Note: the PDK is modified. The flow below ran on ASAP7 with modified .lib files, in which the cells' delays, pin capacitances and power were randomly rescaled. The results are therefore not those of the original ASAP7. The other PDK files (.lef, .gds, wire RC) are unchanged.

File: src/rtl/multdiv_seq.sv
// Decode-stage sequencer for an external multiply/divide unit: issues the start pulse, stalls
// decode, and writes the result back. Define MULTDIV_EXC_EN to redirect exception writes to r30.
module multdiv_seq #(
   parameter int TIMEOUT = 40
) (
   input  logic        clock,
   input  logic        reset,
   input  logic [4:0]  op,
   input  logic [4:0]  func,
   input  logic [4:0]  rd,
   input  logic        md_resultRDY,
   input  logic        md_exception,
   input  logic [31:0] md_result,
   output logic        ctrl_MULT,
   output logic        ctrl_DIV,
   output logic        stall,
   output logic        wb_en,
   output logic [4:0]  wb_reg,
   output logic [31:0] wb_data,
   output logic [3:0]  dbg
);

   localparam int CW = $clog2(TIMEOUT) + 1;

   typedef enum logic [1:0] {IDLE = 2'd0, BUSY = 2'd1, DONE = 2'd2} state_t;

   state_t        state;
   logic [CW-1:0] cnt;
   logic [4:0]    rd_q;
   logic          div_q;
   logic [31:0]   res_q;
   logic          exc_q;

   logic is_mul, is_div, is_md, timeout, finish;
   logic [31:0] res_nxt;
   logic        exc_nxt;

   assign is_mul = (op == 5'b00000) && (func == 5'b00110);
   assign is_div = (op == 5'b00000) && (func == 5'b00111);
   assign is_md  = is_mul | is_div;

   // A result arriving on the timeout cycle is taken from the unit, not treated as an abort.
   assign timeout = (cnt == CW'(TIMEOUT - 1));
   assign finish  = md_resultRDY | timeout;
   assign res_nxt = md_resultRDY ? md_result : 32'd0;
   assign exc_nxt = md_resultRDY ? md_exception : 1'b1;

   assign ctrl_MULT = (state == IDLE) & is_mul & ~reset;
   assign ctrl_DIV  = (state == IDLE) & is_div & ~reset;
   assign stall     = ((state == IDLE) & is_md) | (state == BUSY);
   assign dbg       = {state, div_q, exc_q};

   always_comb begin
      wb_en   = 1'b0;
      wb_reg  = 5'd0;
      wb_data = 32'd0;
      if (state == DONE) begin
`ifdef MULTDIV_EXC_EN
         if (exc_q) begin
            wb_en   = 1'b1;
            wb_reg  = 5'd30;
            wb_data = div_q ? 32'd5 : 32'd4;
         end else begin
            wb_en   = (rd_q != 5'd0);
            wb_reg  = rd_q;
            wb_data = res_q;
         end
`else
         wb_en   = (rd_q != 5'd0);
         wb_reg  = rd_q;
         wb_data = res_q;
`endif
      end
   end

   always_ff @(posedge clock or posedge reset) begin
      if (reset) begin
         state <= IDLE;
         cnt   <= '0;
         rd_q  <= 5'd0;
         div_q <= 1'b0;
         res_q <= 32'd0;
         exc_q <= 1'b0;
      end else begin
         case (state)
            IDLE: begin
               if (is_md) begin
                  rd_q  <= rd;
                  div_q <= is_div;
                  cnt   <= '0;
                  state <= BUSY;
               end
            end
            BUSY: begin
               cnt <= cnt + 1'b1;
               if (finish) begin
                  res_q <= res_nxt;
                  exc_q <= exc_nxt;
                  state <= DONE;
               end
            end
            DONE:    state <= IDLE;
            default: state <= IDLE;
         endcase
      end
   end

endmodule

File: config.mk
export PLATFORM = asap7
export DESIGN_NAME = multdiv_seq
export DESIGN_NICKNAME = d
export VERILOG_FILES = /design/src/rtl/multdiv_seq.sv
export SDC_FILE = /design/constraint.sdc
export NUM_CORES = 1
export LEC_CHECK = 0
export ABC_AREA = 1
export BC_NLDM_LIB_FILES = /design/modified/asap7sc7p5t_AO_RVT_FF_nldm_211120.lib /design/modified/asap7sc7p5t_INVBUF_RVT_FF_nldm_220122.lib /design/modified/asap7sc7p5t_OA_RVT_FF_nldm_211120.lib /design/modified/asap7sc7p5t_SIMPLE_RVT_FF_nldm_211120.lib /design/modified/asap7sc7p5t_SEQ_RVT_FF_nldm_220123.lib
export BUFFER_PORTS_ARGS = -buffer_cell BUFx2_ASAP7_75t_R
export CAP_MARGIN = 20
export CORE_MARGIN = 2.5
export CORE_UTILIZATION = 30
export CORNER = BC
export DETAILED_ROUTE_END_ITERATION = 10
export REMOVE_ABC_BUFFERS = 1
export SYNTH_ARGS = -nofsm -noshare
export SYNTH_HDL_FRONTEND = slang
export SYNTH_SLANG_ARGS = --single-unit
File: constraint.sdc
# times in ps, capacitances in fF
create_clock -name clock -period 200 [get_ports clock]
set_clock_uncertainty 10 [all_clocks]
set_input_delay 40 -clock clock [delete_from_list [all_inputs] [get_ports clock]]
set_output_delay 40 -clock clock [all_outputs]
set_load 2 [all_outputs]
File: asap7_excerpts/config.mk
# From asap7/config.mk (excerpt)
# A value set with ?= is a default, which the design's own settings replace.
export DONT_USE_CELLS          = *x1p*_ASAP7* *xp*_ASAP7*
export DONT_USE_CELLS          += SDF* ICG*
export IO_PLACER_H             ?= M4
export IO_PLACER_V             ?= M5
export PLACE_DENSITY ?= 0.60
export MIN_ROUTING_LAYER       ?= M2
export MIN_CLK_ROUTING_LAYER   ?= M4
export MAX_ROUTING_LAYER       ?= M7
File: asap7_excerpts/tech.lef
# From asap7/lef/asap7_tech_1x_201209.lef (excerpt)
LAYER M1
  TYPE ROUTING ;
  DIRECTION VERTICAL ;
  PITCH 0.036 ;
  WIDTH 0.018 ;
END M1
LAYER M2
  TYPE ROUTING ;
  DIRECTION HORIZONTAL ;
  WIDTH 0.018 ;
  PITCH 0.045 0.036 ;
END M2
LAYER M3
  TYPE ROUTING ;
  DIRECTION VERTICAL ;
  PITCH 0.036 ;
  WIDTH 0.018 ;
END M3
LAYER M4
  TYPE ROUTING ;
  DIRECTION HORIZONTAL ;
  PITCH 0.048 ;
  WIDTH 0.024 ;
END M4
LAYER M5
  TYPE ROUTING ;
  DIRECTION VERTICAL ;
  PITCH 0.048 ;
  WIDTH 0.024 ;
END M5
LAYER M6
  TYPE ROUTING ;
  DIRECTION HORIZONTAL ;
  PITCH 0.064 ;
  WIDTH 0.032 ;
END M6
LAYER M7
  TYPE ROUTING ;
  DIRECTION VERTICAL ;
  PITCH 0.064 ;
  WIDTH 0.032 ;
  TYPE ROUTING ;
  DIRECTION VERTICAL ;
END M7
# From asap7/lef/asap7sc7p5t_28_R_1x_220121a.lef (excerpt)
SITE asap7sc7p5t
  CLASS CORE ;
  SIZE 0.054 BY 0.270 ;
END asap7sc7p5t
File: asap7_excerpts/setRC.tcl
# From asap7/setRC.tcl (excerpt)
# kohm/um and fF/um, for estimates until the routed wires are extracted.
set_layer_rc -layer M2 -resistance 4.62311E-02 -capacitance 1.84542E-01
set_layer_rc -layer M3 -resistance 3.63251E-02 -capacitance 1.53955E-01
set_layer_rc -layer M4 -resistance 2.03083E-02 -capacitance 1.89434E-01
set_layer_rc -layer M5 -resistance 1.93005E-02 -capacitance 1.71593E-01
set_layer_rc -layer M6 -resistance 1.18619E-02 -capacitance 1.76146E-01
set_layer_rc -layer M7 -resistance 1.25311E-02 -capacitance 1.47030E-01
set_wire_rc -signal -resistance 3.23151E-02 -capacitance 1.73323E-01
set_wire_rc -clock -resistance 5.13971E-02 -capacitance 1.44549E-01
File: asap7_excerpts/modified/cells.lib
/* modified .lib (not the original values) */
/* An excerpt, not the whole library; the values are the modified ones that the flow read. It holds,
   for a selection of cell families, the type with the most total area after synthesis of run 1. It
   also covers part of the worst setup path after synthesis of run 1. Delay tables are given for
   some arcs of that path, cut to the rows and columns near its slews and loads. Further tables are
   examples, with their first few index points only. All files have the units and conditions of the
   first. Everything else is left out. */
/* /design/modified/asap7sc7p5t_AO_RVT_FF_nldm_211120.lib (modified) */
library (asap7sc7p5t_AO_RVT_FF_nldm_211120) {
  delay_model : table_lookup;
  capacitive_load_unit (1,ff);
  leakage_power_unit : "1pW";
  time_unit : "1ps";
  voltage_unit : "1V";
  nom_voltage : 0.77;
  lu_table_template (delay_template_7x7_x1) {
    variable_1 : input_net_transition;
    variable_2 : total_output_net_capacitance;
  }
  cell (AOI21x1_ASAP7_75t_R) {
    area : 0.11664;
    leakage_power () {
      value : 104.222;
    }
    pin (Y) {
      direction : output;
      function : "(!A1 * !B) + (!A2 * !B)";
      max_capacitance : 23.04;
      timing () {
        related_pin : "A1";
        timing_sense : negative_unate;
        timing_type : combinational;
        cell_rise (delay_template_7x7_x1) {
          index_1 ("5, 10");
          index_2 ("0.36, 0.72, 1.44");
          values ( \
            "4.53579, 5.32332, 6.82385", \
            "5.25035, 6.12584, 7.65236" \
          );
        }
      }
    }
    pin (A1) {
      direction : input;
      capacitance : 1.27698;
    }
    pin (A2) {
      direction : input;
      capacitance : 1.12246;
    }
    pin (B) {
      direction : input;
      capacitance : 1.27887;
    }
  }
}
/* /design/modified/asap7sc7p5t_INVBUF_RVT_FF_nldm_220122.lib (modified) */
library (asap7sc7p5t_INVBUF_RVT_FF_nldm_211120) {
  lu_table_template (delay_template_7x7_x1) {
    variable_1 : input_net_transition;
    variable_2 : total_output_net_capacitance;
  }
  cell (BUFx12f_ASAP7_75t_R) {
    area : 0.26244;
    leakage_power () {
      value : 699.292;
    }
    pin (Y) {
      direction : output;
      function : "A";
      max_capacitance : 368.64;
    }
    pin (A) {
      direction : input;
      capacitance : 2.80989;
    }
  }
  cell (BUFx2_ASAP7_75t_R) {
    area : 0.0729;
    pin (Y) {
      direction : output;
      function : "A";
      max_capacitance : 92.16;
      timing () {
        related_pin : "A";
        timing_sense : positive_unate;
        timing_type : combinational;
        cell_rise (delay_template_7x7_x1) {
          index_1 ("20, 40, 80");
          index_2 ("11.52, 23.04, 46.08");
          values ( \
            "33.126, 49.3031, 81.5111", \
            "37.2295, 53.4138, 85.6167", \
            "42.4824, 58.7651, 90.9959" \
          );
        }
      }
    }
    pin (A) {
      direction : input;
      capacitance : 0.623205;
    }
  }
  cell (BUFx3_ASAP7_75t_R) {
    area : 0.08748;
    pin (Y) {
      direction : output;
      function : "A";
      max_capacitance : 92.16;
      timing () {
        related_pin : "A";
        timing_sense : positive_unate;
        timing_type : combinational;
        cell_rise (delay_template_7x7_x1) {
          index_1 ("10, 20, 40");
          index_2 ("5.76, 11.52, 23.04");
          values ( \
            "18.7243, 24.3498, 35.2508", \
            "21.6181, 27.198, 38.1027", \
            "25.5041, 31.1819, 42.0382" \
          );
        }
      }
    }
    pin (A) {
      direction : input;
      capacitance : 0.748994;
    }
  }
  cell (INVx1_ASAP7_75t_R) {
    area : 0.04374;
    leakage_power () {
      value : 28.0499;
    }
    pin (Y) {
      direction : output;
      function : "!A";
      max_capacitance : 46.08;
    }
    pin (A) {
      direction : input;
      capacitance : 0.950365;
    }
  }
  cell (INVx5_ASAP7_75t_R) {
    area : 0.10206;
    pin (Y) {
      direction : output;
      function : "!A";
      max_capacitance : 184.32;
      timing () {
        related_pin : "A";
        timing_sense : negative_unate;
        timing_type : combinational;
        cell_fall (delay_template_7x7_x1) {
          index_1 ("40, 80, 160");
          index_2 ("2.88, 5.76, 11.52");
          values ( \
            "9.67672, 13.5066, 19.3708", \
            "11.8363, 16.9311, 24.8351", \
            "14.0191, 20.851, 31.4042" \
          );
        }
      }
    }
    pin (A) {
      direction : input;
      capacitance : 4.4875;
    }
  }
}
/* /design/modified/asap7sc7p5t_OA_RVT_FF_nldm_211120.lib (modified) */
library (asap7sc7p5t_OA_RVT_FF_nldm_211120) {
  lu_table_template (delay_template_7x7_x1) {
    variable_1 : input_net_transition;
    variable_2 : total_output_net_capacitance;
  }
  cell (OAI21x1_ASAP7_75t_R) {
    area : 0.11664;
    leakage_power () {
      value : 135.53;
    }
    pin (Y) {
      direction : output;
      function : "(!A1 * !A2) + (!B)";
      max_capacitance : 46.08;
      timing () {
        related_pin : "A1";
        timing_sense : negative_unate;
        timing_type : combinational;
        cell_rise (delay_template_7x7_x1) {
          index_1 ("5, 10");
          index_2 ("0.72, 1.44");
          values ( \
            "9.45388, 11.8296", \
            "11.3206, 13.6591" \
          );
        }
      }
    }
    pin (A1) {
      direction : input;
      capacitance : 1.17725;
    }
    pin (A2) {
      direction : input;
      capacitance : 1.02497;
    }
    pin (B) {
      direction : input;
      capacitance : 1.30995;
    }
  }
}
/* /design/modified/asap7sc7p5t_SIMPLE_RVT_FF_nldm_211120.lib (modified) */
library (asap7sc7p5t_SIMPLE_RVT_FF_nldm_250407) {
  lu_table_template (delay_template_7x7) {
    variable_1 : input_net_transition;
    variable_2 : total_output_net_capacitance;
  }
  power_lut_template (power_template_7x7) {
    variable_1 : input_transition_time;
    variable_2 : total_output_net_capacitance;
  }
  cell (AND2x4_ASAP7_75t_R) {
    area : 0.1458;
    cell_leakage_power : 327.182;
    leakage_power () {
      value : 327.182;
    }
    pin (Y) {
      direction : output;
      function : "(A * B)";
      max_capacitance : 184.32;
      timing () {
        related_pin : "A";
        timing_sense : positive_unate;
        timing_type : combinational;
        cell_rise (delay_template_7x7) {
          index_1 ("5, 10, 20");
          index_2 ("2.88, 5.76, 11.52");
          values ( \
            "16.8493, 19.8225, 24.9545", \
            "18.0092, 20.983, 26.1174", \
            "20.0341, 23.0254, 28.1968" \
          );
        }
      }
    }
    pin (A) {
      direction : input;
      capacitance : 1.09444;
    }
    pin (B) {
      direction : input;
      capacitance : 1.05468;
    }
  }
  cell (NAND2x1_ASAP7_75t_R) {
    area : 0.08748;
    cell_leakage_power : 106.613;
    leakage_power () {
      value : 106.613;
    }
    pin (Y) {
      direction : output;
      function : "(!A) + (!B)";
      max_capacitance : 46.08;
      timing () {
        related_pin : "B";
        timing_sense : negative_unate;
        timing_type : combinational;
        cell_rise (delay_template_7x7) {
          index_1 ("20, 40, 80");
          index_2 ("0.72, 1.44");
          values ( \
            "8.63973, 11.0424", \
            "11.4635, 14.6114", \
            "15.6947, 19.8395" \
          );
        }
      }
      internal_power () {
        related_pin : "B";
        rise_power (power_template_7x7) {
          index_1 ("5, 10");
          index_2 ("0.72, 1.44, 2.88");
          values ( \
            "0.367769, 0.40209, 0.433493", \
            "0.335427, 0.365204, 0.399839" \
          );
        }
      }
    }
    pin (A) {
      direction : input;
      capacitance : 1.4782;
    }
    pin (B) {
      direction : input;
      capacitance : 1.48035;
    }
  }
  cell (NOR2x1_ASAP7_75t_R) {
    area : 0.08748;
    cell_leakage_power : 42.6618;
    leakage_power () {
      value : 42.6618;
    }
    pin (Y) {
      direction : output;
      function : "(!A * !B)";
      max_capacitance : 46.08;
      timing () {
        related_pin : "B";
        timing_sense : negative_unate;
        timing_type : combinational;
        cell_fall (delay_template_7x7) {
          index_1 ("20, 40, 80");
          index_2 ("1.44, 2.88");
          values ( \
            "8.56987, 11.7077", \
            "10.8877, 15.0055", \
            "13.9807, 19.394" \
          );
        }
      }
      internal_power () {
        related_pin : "B";
        rise_power (power_template_7x7) {
          index_1 ("5, 10, 20");
          index_2 ("0.72, 1.44");
          values ( \
            "0.850854, 0.870518", \
            "0.828992, 0.845299", \
            "0.825129, 0.833403" \
          );
        }
      }
    }
    pin (A) {
      direction : input;
      capacitance : 1.18749;
    }
    pin (B) {
      direction : input;
      capacitance : 1.20357;
    }
  }
  cell (TIEHIx1_ASAP7_75t_R) {
    area : 0.04374;
    cell_leakage_power : 1.18484;
    leakage_power () {
      value : 1.18484;
    }
    pin (H) {
      direction : output;
      function : "1";
    }
  }
  cell (XOR2x2_ASAP7_75t_R) {
    area : 0.16038;
    cell_leakage_power : 222.385;
    leakage_power () {
      value : 222.385;
    }
    pin (Y) {
      direction : output;
      function : "(A * !B) + (!A * B)";
      max_capacitance : 92.16;
      timing () {
        related_pin : "A";
        timing_sense : non_unate;
        timing_type : combinational;
        cell_rise (delay_template_7x7) {
          index_1 ("5, 10");
          index_2 ("1.44, 2.88");
          values ( \
            "20.185, 22.444", \
            "21.4671, 23.7298" \
          );
        }
      }
    }
    pin (A) {
      direction : input;
      capacitance : 1.15516;
    }
    pin (B) {
      direction : input;
      capacitance : 1.25482;
    }
  }
}
/* /design/modified/asap7sc7p5t_SEQ_RVT_FF_nldm_220123.lib (modified) */
library (asap7sc7p5t_SEQ_RVT_FF_nldm_220123) {
  lu_table_template (delay_template_7x7) {
    variable_1 : input_net_transition;
    variable_2 : total_output_net_capacitance;
  }
  power_lut_template (passive_power_template_7x1) {
    variable_1 : input_transition_time;
  }
  cell (DFFASRHQNx1_ASAP7_75t_R) {
    area : 0.37908;
    leakage_power () {
      value : 280.286;
    }
    pin (QN) {
      direction : output;
      function : "IQN";
      max_capacitance : 46.08;
      timing () {
        related_pin : "CLK";
        timing_sense : non_unate;
        timing_type : rising_edge;
        cell_rise (delay_template_7x7) {
          index_1 ("5, 10, 20");
          index_2 ("5.76, 11.52");
          values ( \
            "64.9407, 84.0378", \
            "66.7109, 85.8509", \
            "69.8553, 88.9881" \
          );
        }
      }
    }
    pin (CLK) {
      direction : input;
      capacitance : 0.452837;
      internal_power () {
        when : "(!D * !RESETN * !SETN * !QN)";
        rise_power (passive_power_template_7x1) {
          index_1 ("5, 10, 20");
          values ( \
            "0.4683, 0.461524, 0.454961" \
          );
        }
      }
    }
    pin (D) {
      direction : input;
      capacitance : 0.561086;
    }
    pin (RESETN) {
      direction : input;
      capacitance : 0.722618;
    }
    pin (SETN) {
      direction : input;
      capacitance : 1.04801;
    }
    ff (IQN,IQNN) {
      clear : "!SETN";
      clocked_on : "CLK";
      next_state : "!D";
      preset : "!RESETN";
    }
  }
}
The following results are with the modified .lib, not the original.
The excerpt's cells in the synthesized netlist of run 1
- instances and area (cell ; count ; area of all instances (sq um)):
    DFFASRHQNx1 ; 48 ; 18.196
    NOR2x1 ; 65 ; 5.686
    NAND2x1 ; 43 ; 3.762
    OAI21x1 ; 32 ; 3.732
    AOI21x1 ; 10 ; 1.166
    INVx1 ; 25 ; 1.094
    BUFx12f ; 4 ; 1.050
    BUFx2 ; 6 ; 0.437
    XOR2x2 ; 2 ; 0.321
    BUFx3 ; 3 ; 0.262
    AND2x4 ; 1 ; 0.146
    INVx5 ; 1 ; 0.102
    TIEHIx1 ; 1 ; 0.044
    types not in the excerpt (13) ; 29 ; 3.864
    total ; 270 ; 39.862

Worst setup path after synthesis of run 1, arc by arc
No wires, ideal clock.
- path type: register to output
- launch clock arrival: 0.0 ps
- arcs (cell ; timing arc ; transitions ; input transition (ps) ; fanout ; load (fF) ; cell delay (ps) ; output arrival (ps)):
    DFFASRHQNx1 ; CLK->QN ; rise->rise ; 0.0 ; 3 ; 7.44 ; 68.7 ; 68.7
    INVx5 ; A->Y ; rise->fall ; 61.9 ; 4 ; 7.09 ; 17.0 ; 85.7
    NAND2x1 ; B->Y ; fall->rise ; 22.5 ; 2 ; 1.37 ; 11.2 ; 97.0
    BUFx3 ; A->Y ; rise->rise ; 21.3 ; 10 ; 10.87 ; 26.8 ; 123.8
    BUFx2 ; A->Y ; rise->rise ; 26.3 ; 10 ; 12.04 ; 35.2 ; 159.0
    NOR2x1 ; B->Y ; rise->fall ; 40.9 ; 1 ; 2.00 ; 12.6 ; 171.5
- arrival: 171.5 ps
- data required time: 150.0 ps
- slack: -21.5 ps

The following results are with the modified .lib, not the original.
==> impl_results.md, run 1 <==
* Drt first pass iters at 4
* Fmax at 4160 MHz
* Multi-input gate area at 18.9 um2
* CP Class: reg2out
* Post-Route Setup TNS at -1860 ps
* Detail Route Antenna Nets at 0
* Post-Synthesis Cells at 270
* CP Launch Type: flip-flop
* GPL Wtd Cong at 0.522
* CP max-delay cell: DFFASRHQNx1
* Seq/Total Area, Yosys at 0.456
* Most used cell, CP: BUFx3
* Count of different cell masters after synthesis at 26
* Hold Crit Class: in2reg
* Core ar. at 127 um2
* CP endpoint kind: output port
* Required time of the critical path at 150 ps
* Synth Flop Type: DFFASRHQNx1
* Worst Path Arrival at 190 ps
* CP cell instances: BUFx3 -> BUFx6f -> NAND2x2 -> NOR2x2 -> NAND3x2 -> NOR3x1 -> BUFx3
* WP buf/inv at 3
* Largest driver fanout on the critical path at 3
* CP top delay family: buffers and inverters
* Die ar. at 273 um2
* Slew @ Worst Pin at 128 ps
* Drt initial violations at 41
* RSZ-0062 raised after global routing: yes
* Syn avg cell area at 0.148 um2
* Post-DP HPWL at 785 um
* DR vias at 2,982
* Worst path max stage delay at 49 ps
* Initial core utilization at 0.315
* Async SR Flop Fraction at 1.00
* Port-buffer cells at 95
* Yosys warning count at 1
* Pwr Density at 14,100 nW/um2
* Final setup fails at 78
* Final WS setup at -40.4 ps
* Routed len/inst at 1.79 um
* Max-slew violation count at 0
* Lkg Pwr at 44.4 nW
* Vias in the first global route at 2,913
* Synth top area share at 0.456
* Final period util at 1.20
* First-pass GRT wire length at 1530 um
* CTS root buf: BUFx4
* Rows at 41
* CTS Buffer Depth at 2
* Status: finished, violations left
* Synth area leader: DFFASRHQNx1
* Syn-to-layout area delta at 45.7%
* Failing checks: negative setup slack
* Maximum Capacitance Violations at 0
* DRC viols at 0
* FF/Latch Area at 18.2 um2
* GRT overflow at 0
* Syn Std Cell Area at 39.9 um2
* Number of CTS-inserted buffers at 5
* M3 Routed Length at 422 um
* Layout Nets at 529
* VDD IR max at 4.23 mV
* Clock Sinks at 48
* Total Routing Usage GR at 0.0445
* # IOs at 96
* Wl on M2 at 369 um
* ANT cells at 0
* M4 wire length at 143 um
* Later-pin clock latency in the skew report at 46 ps
* Most frequent cells after synthesis: NOR2x1, DFFASRHQNx1, NAND2x1, OAI21x1, INVx1
* Total Power at 0.000820 W
* Synth area leaders: DFFASRHQNx1, NOR2x1, NAND2x1
* Via density at 5.32
* Die width at 16.5 um
* Register bit total from synthesis at 48
* Filler cell count at 634
* Clock-pin slew on the worst setup and hold paths at 21 ps
* Share of cells above drive strength 1 at 0.407
* CTS tree: built
* Pin count of the biggest net entering global routing at 49
* Max_slew headroom at 0.600
* Min Tclk post-route at 240 ps
* WL final at 1010 um
* Clock H-tree levels at 2
* Final Hold Vio Count at 0
* Die height at 16.5 um
* Cell with the most instances after synthesis: NOR2x1
[where the power goes]
part,internal [W],switching (W)
Combinational,0.0000660,0.0000652
Sequential,0.000454,0.0000381
Clock,0.0000819,0.000115
Total,0.000602,0.000218
[area by class of cell]
class / count / share of cell area
flip-flops and latches: 48 / 0.313
clock buffers: 6 / 0.0113
well taps: 82 / 0.0412
multi-input cells: 180 / 0.325
clock inverters: 2 / 0.00201
tie cells: 48 / 0.0361
repair buffers: 168 / 0.249
inverters: 27 / 0.0221
[state kept, by name, indices dropped and copies added (netlist names)]
name,flops
exc_q,1
cnt,7
div_q,1
state,2
rd_q,5
res_q,32
[logic make-up (layout without fill, tap and decap cells)]
family / Yosys count / after routing / synth area share
compound gates: 53 / 53 / 0.155
xor+xnor: 2 / 2 / 0.00805
buf+inv: 41 / 203 / 0.0794
flops: 48 / 48 / 0.456
other cells: 1 / 48 / 0.00110
simple gates: 125 / 125 / 0.300
[what timing repair did]
item | 4_1_cts | 5_1_grt
endpoints found under the setup margin | 43 | 67
endpoints found under the hold margin | 38 | 2
setup buffers | 1 | 2
resized for setup | 52 | 20
hold buffers | 40 | 2
pin swaps | 3 | 2
gates cloned | 2 | 2
[final timing paths]
kind,cells after the start,end,start,slack [ps]
max in group asynchronous,3,res_q[9],reset,127
worst max register to register,7,res_q[13],state[0],-10
worst min-delay path,4,rd_q[3],rd[3],2
worst min register to register,1,res_q[3],res_q[3],36
min in group asynchronous,3,state[1],reset,10
worst max-delay path,7,ctrl_DIV,state[1],-40
[metal layers]
metal  global-route usage  vias up  part of all wire
M1                      -     1204                 -
M2                 0.0910     1572              0.37
M3                 0.0797      158              0.42
M4                 0.0315       48              0.14
M5                 0.0181        0             0.070
M6                      0        0                 0
M7                      0        -                 0
[through the flow]
step                      cells  hold WS (ps)  setup slack (ps)  area [um2]   util
final                       561          1.83             -40.4        58.1  0.458
after global routing        561         0.481             -49.7        58.1  0.458
after CTS                   555         0.361             -42.9        57.0  0.449
after detailed placement    504          36.5              5.30        51.9  0.410
after global placement      504          36.1              7.33        51.9  0.410
after floorplan             303          26.9             -72.6        40.0      -
[layout by cell type, fill, tap and decap left out]
cell | Yosys | routed
AND3x1 | 1 | 1
OAI21x1 | 32 | 32
NAND3x2 | 0 | 1
AND2x4 | 1 | 1
AOI211x1 | 1 | 1
NOR2x2 | 2 | 4
AOI22x1 | 1 | 1
NOR2x1 | 65 | 63
BUFx2 | 6 | 94
BUFx12f | 4 | 1
OA21x2 | 1 | 1
AO22x1 | 4 | 4
BUFx3 | 3 | 56
INVx3 | 1 | 1
INVx5 | 1 | 1
BUFx6f | 1 | 17
AND4x1 | 1 | 1
NAND2x2 | 4 | 7
TIEHIx1 | 1 | 48
NOR3x1 | 5 | 5
AOI21x1 | 10 | 10
NAND2x1 | 43 | 40
DFFASRHQNx1 | 48 | 48
BUFx4 | 0 | 5
INVx1 | 25 | 24
INVx2 | 0 | 3
BUFx4f | 0 | 1
AO21x1 | 4 | 4
NAND3x1 | 3 | 2
XOR2x2 | 2 | 2
[worst register-to-register path, stage by stage (launching register included)]
cell	delay, ps
DFFASRHQNx1	63
BUFx3	27
BUFx3	19
INVx3	10
NAND2x1	14
NOR2x2	15
BUFx12f	22
OAI21x1	16
Note: power is estimated with default switching activity, not from simulation.
==> inputs of run 2 (changes only) <==
--- a/config.mk
+++ b/config.mk
@@ -8,11 +8,11 @@
 export ABC_AREA = 1
 export BC_NLDM_LIB_FILES = /design/modified/asap7sc7p5t_AO_RVT_FF_nldm_211120.lib /design/modified/asap7sc7p5t_INVBUF_RVT_FF_nldm_220122.lib /design/modified/asap7sc7p5t_OA_RVT_FF_nldm_211120.lib /design/modified/asap7sc7p5t_SIMPLE_RVT_FF_nldm_211120.lib /design/modified/asap7sc7p5t_SEQ_RVT_FF_nldm_220123.lib
 export BUFFER_PORTS_ARGS = -buffer_cell BUFx2_ASAP7_75t_R
-export CAP_MARGIN = 20
 export CORE_MARGIN = 2.5
-export CORE_UTILIZATION = 30
+export CORE_UTILIZATION = 48
 export CORNER = BC
 export DETAILED_ROUTE_END_ITERATION = 10
+export PLACE_DENSITY = 0.79
 export REMOVE_ABC_BUFFERS = 1
 export SYNTH_ARGS = -nofsm -noshare
 export SYNTH_HDL_FRONTEND = slang
The following results are with the modified .lib, not the original.
==> impl_results.md, run 2 (same netlist as run 1, synthesis figures left out) <==
* Share of cells above drive strength 1 at 0.454
* Worst hold endpoint: state[0]
* Drt initial violations at 73
* CP Launch Type: flip-flop
* CTS tree: built
* Worst Path Arrival at 190 ps
* Initial core utilization at 0.493
* First-pass GRT wire length at 1430 um
* Slew @ Worst Pin at 106 ps
* Failing checks: negative setup slack
* Final WS setup at -39.8 ps
* Routed len/inst at 1.75 um
* CP endpoint kind: output port
* Final period util at 1.20
* Lkg Pwr at 49.7 nW
* Commonest non-fill, non-tap cell in the layout: BUFx2
* Rows at 33
* Total Routing Usage GR at 0.0555
* Reg-to-reg slack, setup at -21 ps
* Reg2reg end: res_q[15]
* Clock Sinks at 48
* Port-buffer cells at 95
* Status: finished, violations left
* CTS root buf: BUFx2
* DRC viols at 0
* Vias in the first global route at 2,804
* Hold path start: md_resultRDY
* Later-pin clock latency in the skew report at 43 ps
* Fmax at 4170 MHz
* Largest driver fanout on the critical path at 10
* Via density at 5.50
* WL final at 959 um
* Cells on worst reg2reg path at 10
* Syn-to-layout area delta at 50.6%
* Top reg by flops: res_q
* Clock-pin slew on the worst setup and hold paths at 30 ps
* Number of CTS-inserted buffers at 5
* Largest registers: res_q (32), cnt (7), rd_q (5)
* Hold path depth at 3
* Die ar. at 199 um2
* Final core occ at 0.743
* ANT cells at 0
* RSZ-0062 raised after global routing: yes
* GRT overflow at 0
* Required time of the critical path at 150 ps
* Die height at 14.1 um
* GPL Wtd Cong at 0.524
* Post-DP HPWL at 740 um
* CP Class: reg2out
* # IOs at 96
* Pwr Density at 13,200 nW/um2
* Worst r2r src: state[1]
* Hold Crit Class: in2reg
* Maximum Capacitance Violations at 0
* VDD IR max at 3.95 mV
* Most frequent cells in the layout: BUFx2, NOR2x1, BUFx3
* Pin count of the biggest net entering global routing at 49
* Core ar. at 80.8 um2
* Clock H-tree levels at 2
* Critical Path Start: state[1]
* Max_slew headroom at 0.669
* Layout Nets at 532
* Detail Route Antenna Nets at 0
* Min Tclk post-route at 240 ps
* DR vias at 3,014
* CTS Buffer Depth at 2
* Hold_ws at 1.92 ps
* Final Hold Vio Count at 0
* Drt first pass iters at 4
* Die width at 14.1 um
* Final setup fails at 76
* Total Power at 0.000795 W
* Largest register FFs at 32
* Max-slew violation count at 0
run 2: how the worst max path moves through the flow:
stage,to,slack [ps],cells past startpoint
final,wb_data[15],-40,6
after global routing,wb_data[15],-48,6
after CTS,wb_data[9],-41,6
after detailed placement,wb_data[21],4,6
after global placement,wb_data[7],6,6
after floorplan,wb_data[0],-73,3
run 2: metrics by stage:
step / area, um2 / TNS (ps) / std cells / setup WS [ps]
after floorplan: 40.0 / -3275 / 303 / -72.6
after global placement: 50.8 / 0 / 482 / 6.28
after detailed placement: 50.8 / 0 / 482 / 4.43
after CTS: 56.0 / -1880 / 536 / -41.0
after global routing: 60.0 / -2507 / 548 / -48.5
final: 60.0 / -2008 / 548 / -39.8
run 2: worst max-delay path, stage by stage, from the launching register on:
cell,delay (ps)
DFFASRHQNx1,55
BUFx6f,20
INVx5,8
NAND2x2,14
BUFx6f,23
NOR2x1,8
BUFx3,16
run 2: power by group:
part           total, W  internal (W)  switching (W)
logic          0.000135     0.0000649      0.0000705
registers      0.000493      0.000454      0.0000391
clock network  0.000166     0.0000600       0.000106
total          0.000795      0.000579       0.000216
run 2: cell type report:
type                            count  area, um2
Fill cell                         394       20.8
Multi-Input combinational cell    180       20.1
Timing Repair Buffer              171       15.8
Inverter                           27       1.28
Clock inverter                      1     0.0583
Sequential cell                    48       18.2
Clock buffer                        7      0.583
Tie cell                           48       2.10
Tap cell                           66       1.92
run 2: what timing repair did:
| action | CTS | global route |
|---|---|---|
| endpoints found under the hold margin | 37 | 0 |
| hold buffers | 37 | 0 |
| setup buffers | 7 | 8 |
| resized for setup | 46 | 58 |
| cloned | 2 | 4 |
| pin swaps | 5 | 18 |
| endpoints found under the setup margin | 42 | 79 |
run 2: routing by layer:
metal  vias to the layer above  GRT usage  wire (um)
M3                         181     0.0995        424
M2                        1581      0.122        357
M4                          42     0.0327        124
M7                           -          0          0
M6                           0          0          0
M1                        1210          -          -
M5                           0     0.0190         53
==> inputs of run 3 (changes only) <==
==> constraint.sdc (replaced) <==
# times in ps, capacitances in fF
create_clock -name clock -period 200 [get_ports clock]
set_clock_uncertainty 10 [all_clocks]
set_input_delay 20 -clock clock [delete_from_list [all_inputs] [get_ports clock]]
set_output_delay 20 -clock clock [all_outputs]
set_load 2 [all_outputs]
The following results are with the modified .lib, not the original.
==> impl_results.md, run 3 (same netlist as run 1, synthesis figures left out) <==
* Status: finished, violations left
* Failing checks: negative setup slack
* CP Class: reg2reg
* Core ar. at 80.8 um2
* RSZ-0062 raised after global routing: yes
* ANT cells at 0
* Drt first pass iters at 3
* WL final at 1080 um
* Seq pwr share at 0.619
* Die height at 14.1 um
* # IOs at 96
* Slew @ Worst Pin at 111 ps
* Largest register FFs at 32
* Vias in the first global route at 3,345
* Final Hold Vio Count at 0
* Maximum Capacitance Violations at 0
* Detail Route Antenna Nets at 0
* Initial core utilization at 0.493
* Max_slew headroom at 0.654
* Pwr Density at 12,800 nW/um2
* First-pass GRT wire length at 1660 um
* Largest driver fanout on the critical path at 6
* Filler cell count at 371
* Commonest non-fill, non-tap cell in the layout: BUFx2
* Routed len/inst at 1.79 um
* Post-DP HPWL at 767 um
* CTS root buf: BUFx2
* Worst r2r src: state[1]
* Worst Path Arrival at 238 ps
* Comb power frac at 0.195
* DRC viols at 0
* GRT overflow at 0
* Clock group share of total power at 0.186
* Final WS setup at -21.7 ps
* Worst path max stage delay at 50 ps
* Share of cells above drive strength 1 at 0.465
* GPL Wtd Cong at 0.536
* CP Launch Type: flip-flop
* Min Tclk post-route at 222 ps
* Largest registers: res_q (32), cnt (7), rd_q (5)
* Critical Path Start: state[1]
* Max-slew violation count at 0
* Hold Crit Class: in2reg
* Layout Nets at 588
* Die ar. at 199 um2
* Top reg by flops: res_q
* Most used cell, CP: BUFx6f
* Rows at 33
* Lkg Pwr at 49.8 nW
* P_int at 0.000585 W
* Final period util at 1.11
* Final setup fails at 74
* Required time of the critical path at 217 ps
* VDD IR max at 4.30 mV
* CP endpoint kind: flip-flop
* Final core occ at 0.769
* Final instance area at 62.2 um2
* Drt initial violations at 41
* Switching Fraction at 0.266
* Fmax at 4510 MHz
* CTS Buffer Depth at 2
* Clock Sinks at 48
* Hold path start: md_result[6]
* Via density at 5.55
* Die width at 14.1 um
* Placement Cell Area at 51.0 um2
* Clock H-tree levels at 2
* DR vias at 3,352
* Psw at 0.000212 W
* Most frequent cells in the layout: BUFx2, NOR2x1, BUFx3
* CP max-delay cell: DFFASRHQNx1
* Number of CTS-inserted buffers at 5
* Port-buffer cells at 95
* Clock-pin slew on the worst setup and hold paths at 29 ps
* Pin count of the biggest net entering global routing at 20
* CP cell instances: BUFx3 -> INVx5 -> BUFx3 -> NOR2x2 -> BUFx6f -> AND2x4 -> BUFx6f -> BUFx6f -> NAND2x1 -> OAI21x1
* Syn-to-layout area delta at 56.0%
* Total Routing Usage GR at 0.0644
* CTS tree: built
* Later-pin clock latency in the skew report at 42 ps
## run 3: cell count changes in the layout (fill, tap and decap cells not counted), moves of 2 or more
cell	change
BUFx3	+2
NAND2x2	-22
NAND2x1	+22
BUFx12f	-2
BUFx2	+57
## run 3: timing repair
item,in CTS,in global routing
gates cloned,3,3
pin swaps,4,1
setup buffers,10,6
endpoints found under the hold margin,55,4
hold buffers,88,4
gates resized for setup,54,18
endpoints found under the setup margin,41,78
## run 3: layer usage
metal  routed length [um]  track usage  up-vias
M1                      -            -     1323
M2                    368        0.128     1775
M3                    518        0.132      216
M4                    142       0.0363       38
M5                     49       0.0182        0
M6                      0            0        0
M7                      0            0        -
## run 3: cell type report
type,count,area [um2],share of cell area
clock buffers,7,0.510,0.00820
tie cells,48,2.10,0.0338
repair buffers,227,19.5,0.314
flip-flops and latches,48,18.2,0.293
well taps,66,1.92,0.0309
clock inverters,1,0.0437,0.000703
multi-input cells,180,18.6,0.300
inverters,27,1.28,0.0206
## run 3: path summary, 6_finish.rpt
check,to,slack (ps),depth (start not counted)
max,res_q[24],-22,10
min,res_q[6],2,5
max reg2reg,res_q[24],-22,10
min reg2reg,res_q[5],37,1
max in group asynchronous,state[0],110,4
min in group asynchronous,div_q,5,3
## run 3: power by group through the flow
| stage | clock, W | sequential, W | combinational [W] |
|---|---|---|---|
| 2_1_floorplan | 0 | 0.000504 | 0.0000674 |
| 3_3_place_gp | 0 | 0.000504 | 0.000111 |
| 3_5_place_dp | 0 | 0.000505 | 0.000112 |
| 4_1_cts | 0.000152 | 0.000493 | 0.000151 |
| 5_1_grt | 0.000161 | 0.000496 | 0.000163 |
| 6_report | 0.000148 | 0.000493 | 0.000156 |
## run 3: worst max-delay path: cells and delay by family, from the launching register on
| family | cells | cell delay, ps |
|---|---|---|
| and+or+nand+nor | 3 | 42 |
| AOI/OAI and AO/OA | 1 | 7 |
| buffers and inverters | 6 | 94 |
| DFF | 1 | 50 |
## run 3: per-stage QoR
| stage | setup slack (ps) | std cells | hold WS (ps) | power (W) | TNS (ps) |
|---|---|---|---|---|---|
| floorplan | -52.6 | 303 | 6.87 | 0.000571 | -2515 |
| global placement | 10.1 | 483 | 20.0 | 0.000615 | 0 |
| detailed placement | 6.16 | 483 | 20.2 | 0.000617 | 0 |
| CTS | -21.7 | 591 | 0.797 | 0.000796 | -921 |
| global route | -28.2 | 604 | 0.120 | 0.000820 | -1719 |
| finish | -21.7 | 604 | 1.97 | 0.000797 | -1191 |
